--- config.mk ---
export PLATFORM = ihp-sg13g2
export DESIGN_NAME = keypad_debounce_bank
export DESIGN_NICKNAME = d
export VERILOG_FILES = /design/src/rtl/keypad_debounce_bank_pkg.sv /design/src/rtl/keypad_debounce_bank_channel.sv /design/src/rtl/keypad_debounce_bank.sv
export SDC_FILE = /design/constraint.sdc
export NUM_CORES = 1
export LEC_CHECK = 0
export BUFFER_PORTS_ARGS = -buffer_cell sg13g2_buf_2
export CAP_MARGIN = 0
export CORE_ASPECT_RATIO = 1.5
export CORE_MARGIN = 25
export CORE_UTILIZATION = 37
export CTS_BUF_LIST = sg13g2_buf_2 sg13g2_buf_4 sg13g2_buf_8
export DETAILED_ROUTE_END_ITERATION = 10
export PLACE_DENSITY = 0.66
export SLEW_MARGIN = 25
export SYNTH_ARGS = -nofsm -noshare
export SYNTH_HDL_FRONTEND = slang
export SYNTH_SLANG_ARGS = --single-unit
export TNS_END_PERCENT = 30
--- constraint.sdc ---
create_clock -name Clock -period 1 [get_ports Clock]
set_input_delay 0.15 -clock Clock [delete_from_list [all_inputs] [get_ports Clock]]
set_output_delay 0.15 -clock Clock [all_outputs]
set_load 0.02 [all_outputs]
--- src/rtl/keypad_debounce_bank_pkg.sv ---
// Shared constants and helpers for the keypad debounce bank.
package keypad_debounce_bank_pkg;

  localparam int DEBOUNCE_SYNC_STAGES = 2;
  localparam int DEFAULT_DEPTH        = 4;
  localparam int DEFAULT_TICK_DIV     = 1;

  // Counter width for a divider: clog2 with a floor of one bit.
  function automatic int cnt_width(input int div);
    return (div <= 2) ? 1 : $clog2(div);
  endfunction

endpackage

--- src/rtl/keypad_debounce_bank_channel.sv ---
// One debounce channel: input synchroniser, sample history and stable-level
// decision with single-cycle rise/fall strobes.
module debounce_channel
  import keypad_debounce_bank_pkg::*;
#(
  parameter int DEPTH = DEFAULT_DEPTH
) (
  input  logic Clock,
  input  logic Reset,
  input  logic sample,
  input  logic Enable,
  input  logic Load,
  input  logic R,
  input  logic In,
  output logic Q,
  output logic Rise,
  output logic Fall,
  output logic q_next
);

  logic [DEBOUNCE_SYNC_STAGES-1:0] sync_reg;
  logic [DEPTH-1:0]                hist_reg, hist_next;
  logic                            q_reg, rise_reg, fall_reg;
  logic                            rise_next, fall_next;
  logic                            s2;

  assign s2 = sync_reg[DEBOUNCE_SYNC_STAGES-1];

  // The decision looks at the history as it stands before this cycle's shift.
  always_comb begin
    hist_next = hist_reg;
    q_next    = q_reg;
    rise_next = 1'b0;
    fall_next = 1'b0;
    if (Load) begin
      hist_next = {DEPTH{R}};
      q_next    = R;
    end else if (Enable) begin
      if (sample)
        hist_next = {hist_reg[DEPTH-2:0], s2};
      if ((&hist_reg) && !q_reg) begin
        q_next    = 1'b1;
        rise_next = 1'b1;
      end else if (!(|hist_reg) && q_reg) begin
        q_next    = 1'b0;
        fall_next = 1'b1;
      end
    end
  end

  always_ff @(posedge Clock or posedge Reset) begin
    if (Reset) begin
      sync_reg <= '0;
      hist_reg <= '0;
      q_reg    <= 1'b0;
      rise_reg <= 1'b0;
      fall_reg <= 1'b0;
    end else begin
      sync_reg <= {sync_reg[DEBOUNCE_SYNC_STAGES-2:0], In};
      hist_reg <= hist_next;
      q_reg    <= q_next;
      rise_reg <= rise_next;
      fall_reg <= fall_next;
    end
  end

  assign Q    = q_reg;
  assign Rise = rise_reg;
  assign Fall = fall_reg;

endmodule

--- src/rtl/keypad_debounce_bank.sv ---
// Multi-channel keypad debouncer: shared sample prescaler, Tick/Any
// registers and one debounce_channel per input line.
module keypad_debounce_bank
  import keypad_debounce_bank_pkg::*;
#(
  parameter int CHANNELS = 4,
  parameter int DEPTH    = DEFAULT_DEPTH,
  parameter int TICK_DIV = DEFAULT_TICK_DIV
) (
  input  logic                Clock,
  input  logic                Reset,
  input  logic                Enable,
  input  logic                Load,
  input  logic [CHANNELS-1:0] R,
  input  logic [CHANNELS-1:0] In,
  output logic [CHANNELS-1:0] Q,
  output logic [CHANNELS-1:0] Rise,
  output logic [CHANNELS-1:0] Fall,
  output logic                Any,
  output logic                Tick
);

  localparam int             CW       = cnt_width(TICK_DIV);
  localparam logic [CW-1:0]  CNT_LAST = CW'(TICK_DIV - 1);

  logic [CW-1:0]       cnt_reg, cnt_next;
  logic                sample;
  logic                tick_reg, any_reg;
  logic [CHANNELS-1:0] q_next;

  // A Load cycle swallows any sample that would have landed on it.
  assign sample = Enable && !Load && (cnt_reg == CNT_LAST);

  always_comb begin
    cnt_next = cnt_reg;
    if (Load)
      cnt_next = '0;
    else if (Enable)
      cnt_next = (cnt_reg == CNT_LAST) ? '0 : cnt_reg + 1'b1;
  end

  always_ff @(posedge Clock or posedge Reset) begin
    if (Reset) begin
      cnt_reg  <= '0;
      tick_reg <= 1'b0;
      any_reg  <= 1'b0;
    end else begin
      cnt_reg  <= cnt_next;
      tick_reg <= sample;
      any_reg  <= |q_next;
    end
  end

  generate
    for (genvar gi = 0; gi < CHANNELS; gi++) begin : g_ch
      debounce_channel #(.DEPTH(DEPTH)) u_ch (
        .Clock  (Clock),
        .Reset  (Reset),
        .sample (sample),
        .Enable (Enable),
        .Load   (Load),
        .R      (R[gi]),
        .In     (In[gi]),
        .Q      (Q[gi]),
        .Rise   (Rise[gi]),
        .Fall   (Fall[gi]),
        .q_next (q_next[gi])
      );
    end
  endgenerate

  assign Tick = tick_reg;
  assign Any  = any_reg;

endmodule
# --- Word-level counts from Yosys, hierarchy flattened ---
# Index checks and enable logic that the tools add are counted.
word_totals:
  elab_cells: 115
  in_bits: 12
  out_inout_bits: 14
  register_bits: 39
op_classes:
  n_reduce_logical: 31
  n_addsub: 1
  muxes: 59
  bitwise: 1
ops:
  columns: ["operator", "count"]
  rows:
  - ["two-way mux 4 bit", 12]
  - ["two-way mux 1 bit", 47]
  - ["OR reduction 4 bit", 5]
  - ["AND reduction 4 bit", 4]
  - ["logical AND 1 bit", 10]
  - ["logical NOT 1 bit", 9]
  - ["nonzero test 2 bit", 2]
  - ["AND reduction 2 bit", 1]
  - ["adder 1 bit, second input constant", 1]
  - ["inverter 1 bit", 1]

# --- Logic depth before layout (Yosys ltp) ---
# Gate-level depths: netlist of run 1.
depth:
  ltp_word: 8
  mapped_depth: 5
  mapped_depth_nobuf: 4

# --- Hierarchy ---
# Synthesis of run 1 repeated with hierarchy kept, for this count alone.
unflattened:
  hier_cells: 149
  area_unflattened_um2: 3037.3
modules_own_cells:
  columns: ["module", "n_inst", "cells_each", "seq_area_each_um2", "area_each_um2"]
  rows:
  - ["debounce_channel", 4, 36, 440.9, 727.6]
  - ["keypad_debounce_bank", 1, 5, 98.0, 127.0]

# --- Worst setup path after synthesis of run 1 ---
# OpenSTA, ideal clock, no wires.
synth_timing:
  path_type: "flip-flop to flip-flop"
  start: "register g_ch[2].u_ch.hist_reg[2]"
  end: "register any_reg (netlist: Any)"
  setup_time_ps: 137
  synth_period_minus_slack_ps: 857
  arrival_ps: 720
  path_buffers: 0
  path_stages_with_launch: 5
  slack_ps: 143
  t_required_ps: 863
  cell_sequence: "dfrbpq_1 -> nand2b_2 -> or4_1 -> a221oi_1 -> nand4_1"
synth_via:
  elab_chain_len: 8
  word_cells_on_any_way: 10
  classes_between: "mux: 4; reduce/logical: 6"
synth_lines:
  columns: ["item", "line_no", "source"]
  rows:
  - ["from (decl)", "keypad_debounce_bank_channel.sv:22", "logic [DEPTH-1:0] hist_reg, hist_next;"]
  - ["from (signal assigned)", "keypad_debounce_bank_channel.sv:60", "hist_reg <= hist_next;"]
  - ["OR reduction 4 bit", "keypad_debounce_bank_channel.sv:44", "end else if (!(|hist_reg) && q_reg) begin"]
  - ["logical NOT 1 bit", "keypad_debounce_bank_channel.sv:44", null]
  - ["logical AND 1 bit", "keypad_debounce_bank_channel.sv:44", null]
  - ["two-way mux 1 bit", "keypad_debounce_bank_channel.sv:44", null]
  - ["two-way mux 1 bit (*)", "keypad_debounce_bank_channel.sv:41", "if ((&hist_reg) && !q_reg) begin"]
  - ["two-way mux 1 bit (*)", "keypad_debounce_bank_channel.sv:38", "end else if (Enable) begin"]
  - ["two-way mux 1 bit (*)", "keypad_debounce_bank_channel.sv:35", "if (Load) begin"]
  - ["OR reduction 4 bit (*)", "keypad_debounce_bank.sv:50", "any_reg <= |q_next;"]
  - ["to (signal assigned)", "keypad_debounce_bank.sv:50", null]
  - ["to (decl)", "keypad_debounce_bank.sv:28", "logic tick_reg, any_reg;"]
# Every way passes the cells marked *; elsewhere a longest branch is shown, timed or not.
# A chain may end at the register's enable or synchronous reset.

# --- Worst setup path after layout of run 1 ---
layout_timing:
  start: "register g_ch[2].u_ch.hist_reg[0]"
  end: "register any_reg (netlist: Any)"
# Same word-level chain as after synthesis.

==> impl_metrics.py, run 1 <==
metrics = {
    "outcome": {
        "status": "complete, no violations",
    },
    "synthesis": {
        "synth_cells": 149,
        "syn_nets": 161,
        "synth_compound_area_frac": 0.1214,
        "yosysSeqAreaShare": 0.6490,
        "synth.distinct_cells": 18,
        "synth_comb_area_leader": "simple AND/OR/NAND/NOR gates",
        "synth_common_cells": "38 x dfrbpq_1, 17 x a21oi_1, 16 x buf_1",
        "synth-main-ff-cell": "dfrbpq_1",
        "yosysTopAreaCellShare": 0.6490,
        "synth_warnings": 1,
        "synth-simple-area-share": 0.1575,
        "synth_xor_area_frac": 0,
        "ys_ff_latch": 38,
        "post-synth-top-count-cell": "dfrbpq_1",
        "muxShareOfSynthArea": 0,
        "synth.largest_area_cell": "dfrbpq_1",
        "netlist_area_mm2": 0.002869,
        "synth.avg_cell_area_um2": 19.25,
        "synth_area_leaders": "dfrbpq_1 65%, a21oi_1 5.4%, nand2b_1 4.7%",
    },
    "sta": {
        "clock.fmax_ghz": 1.037,
        "tightest_slew_ps": 226.3,
        "grt_setup_unrepaired": "yes",
        "hold_ws_ps": 107.2,
        "hold_viol_final": 0,
        "fin_crit_sh": 0.9641,
        "slew_headroom": 0.9097,
        "drv_fanout": 0,
        "clock_skew_ps": 3.152,
        "setup_viol_count_final": 0,
        "finalWorstPathRequiredPeriod_ps": 964.1,
        "maxSlewViolCount": 0,
    },
    "clocking": {
        "cts_sinks": 38,
        "clockBufferDepth": 2,
        "cts_tree": "done",
        "clock-root-buffer": "buf_4",
        "htreeDepth": 3,
        "clock_latency_ps": 220,
        "numCtsBuffers": 9,
        "clk_pin_slew_ps": 40,
    },
    "route": {
        "wl_metal4_um": 152,
        "viasPerCell": 5.886,
        "vias": 1189,
        "drtIter0Drc": 73,
        "drt_wl_total_um": 4723,
        "metal3_length_um": 1751,
        "metal2Wirelength_um": 2818,
        "ant_nets": 0,
        "wire_per_inst_um": 23.38,
        "drc": 0,
        "firstDrtPassIters": 4,
    },
    "power_and_ir_drop": {
        "leakage_nw": 275.7,
        "powerDensity_mw_per_mm2": 900.6,
        "p_clk_frac": 0.212,
        "combPwrFrac": 0.083,
        "seqPwrFrac": 0.705,
        "intPower_mw": 2.585,
        "vdd_drop_max_uv": 5448,
        "power_switching_mw": 0.4920,
        "switching_share": 0.1599,
    },
    "layout": {
        "drive_above_1_share": 0.2426,
        "n_antenna_cell": 0,
        "synthToLayoutAreaGrowth_pct": 19.10,
        "final_core_util": 0.4544,
        "num-nets-final": 214,
        "largest_register_ffs": 16,
        "final.fill_count": 446,
    },
    "setup_path": {
        "path_class": "reg2reg",
        "rr_startpoint": "g_ch[2].u_ch.hist_reg[0]",
        "path_max_fanout": 4,
        "cp-end-kind": "flop",
        "required_ps": 1080,
        "rr_worst_depth": 4,
        "setup.worst_path.start_class": "flop",
        "timing.reg2reg.setup_slack_ps": 40,
        "cp.arrival_ps": 1050,
        "slowest_stage": "a221oi_1",
        "max_stage_delay_ps": 220,
        "crit_path_cell_trace": "nand2b_1 > or4_1 > a221oi_1 > nand4_1",
        "worst_r2r_endpoint": "Any",
    },
    "die": {
        "rows": 28,
        "ios": 26,
        "die_y_um": 157.8,
        "die_area_mm2": 0.01924,
        "initial_core_util": 0.3815,
        "die_w_um": 121.9,
        "core_area_mm2": 0.007519,
        "tapCellCount": 0,
    },
    "min_path": {
        "hp-start": "Load",
        "whs_path_depth": 2,
        "min-delay-path-class": "in2reg",
        "holdPathEnd": "g_ch[0].u_ch.Fall",
    },
    "grt": {
        "grt_pass1_vias": 1205,
        "grt_pass1_wl_um": 7437,
        "antenna_found_initial": 0,
        "grt_usage": 0.03752,
        "grt_max_degree": 9,
        "grt_overflow": 0,
    },
    "placement": {
        "numPortBuffers": 25,
        "hpwlAfterDp_um": 3593,
        "routabilityCongestion": 0.4874,
    },
    "job": {
        "cap_violations": 0,
    },
}
[layout by cell type (no fill, tap or decap), types with 2 or more instances in the layout]
master / n
a21oi_1: 17
a221oi_1: 4
buf_1: 28
buf_2: 28
buf_4: 9
dfrbpq_1: 33
dfrbpq_2: 5
dlygate4sd3_1: 4
inv_1: 10
nand2b_1: 15
nand2b_2: 3
nand3_1: 2
nand4_1: 4
nor2_1: 8
nor2b_1: 5
nor3_1: 2
nor4_1: 2
o21ai_1: 15
or4_1: 3
[layer usage]
layer / part of all wire / GRT usage / vias up
Metal3: 0.37 / 0.05190 / 34
Metal1: - / - / 634
Metal2: 0.60 / 0.1028 / 521
Metal4: 0.032 / 0.001486 / 0
Metal5: 0 / 0 / -
[final cells by class]
cell class	instances	area, um2	area share
repair buffers	61	546.1	0.1599
flip-flops and latches	38	1871	0.5475
multi-input cells	83	807.4	0.2363
clock buffers	9	130.6	0.03824
clock inverters	2	10.89	0.003186
inverters	9	50.80	0.01487
[repair_timing]
item	CTS	global route
resized for setup	0	7
hold endpoints to repair	0	4
endpoints found under the setup margin	0	2
setup buffers	0	8
hold buffers	0	4
[how the worst max path moves through the flow]
stage	start	endpoint	slack [ps]	depth (start not counted)
final	g_ch[2].u_ch.hist_reg[0]	Any	40	4
after global routing	g_ch[1].u_ch.Q	Any	-10	4
after CTS	g_ch[2].u_ch.hist_reg[2]	Any	30	4
after detailed placement	Enable	Any	-20	6
after global placement	Load	Any	8	5
after floorplan	g_ch[2].u_ch.hist_reg[2]	Any	140	4
[critical path: cells and delay by family (launching register included)]
family	cells	cell delay, ps
AOI/OAI and AO/OA	1	220
DFF	1	200
and+or+nand+nor	3	420
[metrics by stage]
step / setup TNS (ps) / worst slack, ps / power (mW) / instance area, um2 / std cells
3_3_place_gp: 0 / 7.728 / 2.403 / 3135 / 179
3_5_place_dp: -23.57 / -23.57 / 2.416 / 3135 / 179
6_report: 0 / 35.90 / 3.077 / 3417 / 202
2_1_floorplan: 0 / 142.9 / 2.329 / 2870 / 149
5_1_grt: -13.59 / -13.59 / 3.202 / 3417 / 202
4_1_cts: 0 / 26.15 / 3.076 / 3277 / 190
[logic make-up (layout without fill, tap and decap cells)]
family                 after synthesis  count (layout)
AOI/OAI and AO/OA                   36              36
DFF                                 38              38
buffers and inverters               28              81
and+or+nand+nor                     47              47
[power by group through the flow]
stage	Combinational, mW	Sequential, mW	Clock (mW)
after floorplan	0.156	2.17	0
after global placement	0.226	2.18	0
after detailed placement	0.234	2.18	0
after CTS	0.235	2.16	0.679
after global routing	0.282	2.18	0.742
final	0.255	2.17	0.652
(Power assumes the default switching activity.)
==> run 2: changes to the inputs <==
--- a/config.mk
+++ b/config.mk
@@ -5,14 +5,14 @@
 export SDC_FILE = /design/constraint.sdc
 export NUM_CORES = 1
 export LEC_CHECK = 0
-export BUFFER_PORTS_ARGS = -buffer_cell sg13g2_buf_2
 export CAP_MARGIN = 0
 export CORE_ASPECT_RATIO = 1.5
 export CORE_MARGIN = 25
 export CORE_UTILIZATION = 37
 export CTS_BUF_LIST = sg13g2_buf_2 sg13g2_buf_4 sg13g2_buf_8
 export DETAILED_ROUTE_END_ITERATION = 10
-export PLACE_DENSITY = 0.66
+export DONT_BUFFER_PORTS = 1
+export PLACE_DENSITY = 0.61
 export SLEW_MARGIN = 25
 export SYNTH_ARGS = -nofsm -noshare
 export SYNTH_HDL_FRONTEND = slang
==> impl_metrics.py, run 2 (synthesized netlist as in run 1, its figures left out) <==
metrics = {
    "die": {
        "tapCellCount": 0,
        "ios": 26,
        "core_area_mm2": 0.007519,
        "die_area_mm2": 0.01924,
        "die_w_um": 121.9,
        "initial_core_util": 0.3815,
        "die_y_um": 157.8,
        "rows": 28,
    },
    "setup_path": {
        "cp.arrival_ps": 1080,
        "slowest_stage": "or4_1",
        "cp-end-kind": "flop",
        "path_max_fanout": 3,
        "rr_worst_depth": 5,
        "rr_startpoint": "g_ch[0].u_ch.hist_reg[3]",
        "timing.reg2reg.setup_slack_ps": 10,
        "max_stage_delay_ps": 210,
        "startpoint": "g_ch[0].u_ch.hist_reg[3]",
        "crit_path_cell_trace": "nand2b_1 > or4_1 > a221oi_1 > buf_2 > nand4_1",
        "setup.worst_path.start_class": "flop",
        "path_class": "reg2reg",
        "required_ps": 1090,
    },
    "placement": {
        "routabilityCongestion": 0.4875,
        "numPortBuffers": 0,
        "hpwlAfterDp_um": 3415,
        "place_ws_ps": 16.23,
    },
    "sta": {
        "setup_slack_ps": 10.82,
        "grt_setup_unrepaired": "yes",
        "fin_crit_sh": 0.9892,
        "slew_headroom": 0.9103,
        "clock_skew_ps": 3.997,
        "maxSlewViolCount": 0,
        "tightest_slew_ps": 225.0,
        "clock.fmax_ghz": 1.011,
        "hold_viol_final": 0,
        "drv_fanout": 0,
        "finalWorstPathRequiredPeriod_ps": 989.2,
        "setup_viol_count_final": 0,
    },
    "clocking": {
        "clock_latency_ps": 220,
        "numCtsBuffers": 9,
        "cts_sinks": 38,
        "clock-root-buffer": "buf_4",
        "htreeDepth": 3,
        "clockBufferDepth": 2,
        "cts_tree": "done",
        "clk_pin_slew_ps": 40,
    },
    "route": {
        "wire_per_inst_um": 28.69,
        "drt_wl_total_um": 4677,
        "vias": 1082,
        "drc": 0,
        "ant_nets": 0,
        "viasPerCell": 6.638,
        "drtIter0Drc": 73,
        "firstDrtPassIters": 4,
    },
    "power_and_ir_drop": {
        "vdd_drop_max_uv": 5443,
        "powerDensity_mw_per_mm2": 987.3,
        "leakage_nw": 292.9,
    },
    "layout": {
        "num-nets-final": 175,
        "mostFrequentLayoutCells": "36 x dfrbpq_1, 17 x a21oi_1, 15 x o21ai_1, 15 x nand2b_1, 15 x buf_1",
        "n_antenna_cell": 0,
        "synthToLayoutAreaGrowth_pct": 6.895,
        "drive_above_1_share": 0.1043,
        "final_core_util": 0.4078,
        "largest_register_ffs": 16,
        "final_common_cell": "dfrbpq_1",
    },
    "grt": {
        "grt_pass1_vias": 1072,
        "grt_max_degree": 35,
        "antenna_found_initial": 0,
        "grt_usage": 0.03692,
        "grt_overflow": 0,
        "grt_pass1_wl_um": 7315,
    },
    "min_path": {
        "whs_path_depth": 2,
        "hp-start": "Enable",
        "min-delay-path-class": "in2reg",
    },
    "outcome": {
        "status": "complete, no violations",
    },
    "job": {
        "cap_violations": 0,
    },
}
-- run 2: metrics by stage --
step           TNS (ps)  instance area, um2  cells  hold WS (ps)  power [mW]
6_report              0                3066    163         48.78       3.027
4_1_cts               0                3046    161         54.41       3.042
5_1_grt          -38.60                3066    163         65.44       3.127
3_5_place_dp          0                2816    144         182.5       2.362
3_3_place_gp          0                2816    144         182.5       2.350
2_1_floorplan         0                2870    149         182.2       2.329
-- run 2: area by class of cell --
cell class              count  area, um2
fillers                   463       4453
clock buffers               9      130.6
multi-input cells          83      800.2
clock inverters             2      10.89
inverters                   9      50.80
repair buffers             22      208.7
flip-flops and latches     38       1865
-- run 2: power breakdown --
part | total [mW] | internal (mW) | switching, mW
registers | 2.17 | 2.12 | 0.0487
clock network | 0.665 | 0.335 | 0.329
logic | 0.192 | 0.0914 | 0.100
total | 3.03 | 2.55 | 0.478
-- run 2: worst max-delay path: cells and delay by family, from the launching register on --
kind	cells	cell delay [ps]
AO/OA/AOI/OAI	1	140
AND/OR/NAND/NOR	3	400
flip-flops	1	190
buffers and inverters	1	120
-- run 2: final timing paths --
| kind | endpoint |
|---|---|
| max | Any |
| min | g_ch[1].u_ch.Fall |
| max reg2reg | Any |
| min reg2reg | g_ch[3].u_ch.sync_reg[1] |
| max in group asynchronous | g_ch[1].u_ch.Rise |
| min in group asynchronous | g_ch[1].u_ch.sync_reg[1] |
-- run 2: routing by layer --
layer   routed length [um]  up-vias  GRT usage
Metal4                  47        0          0
Metal5                   0        -          0
Metal3                1825       16    0.05075
Metal2                2804      510     0.1030
Metal1                   -      556          -
-- run 2: what timing repair did --
action                                 CTS  global route
pin swaps                                1             2
resized for setup                        0             2
endpoints found under the hold margin    8             0
gates cloned                             0             0
setup endpoints to repair                1             2
hold buffers                             5             0
setup buffers                            1             2
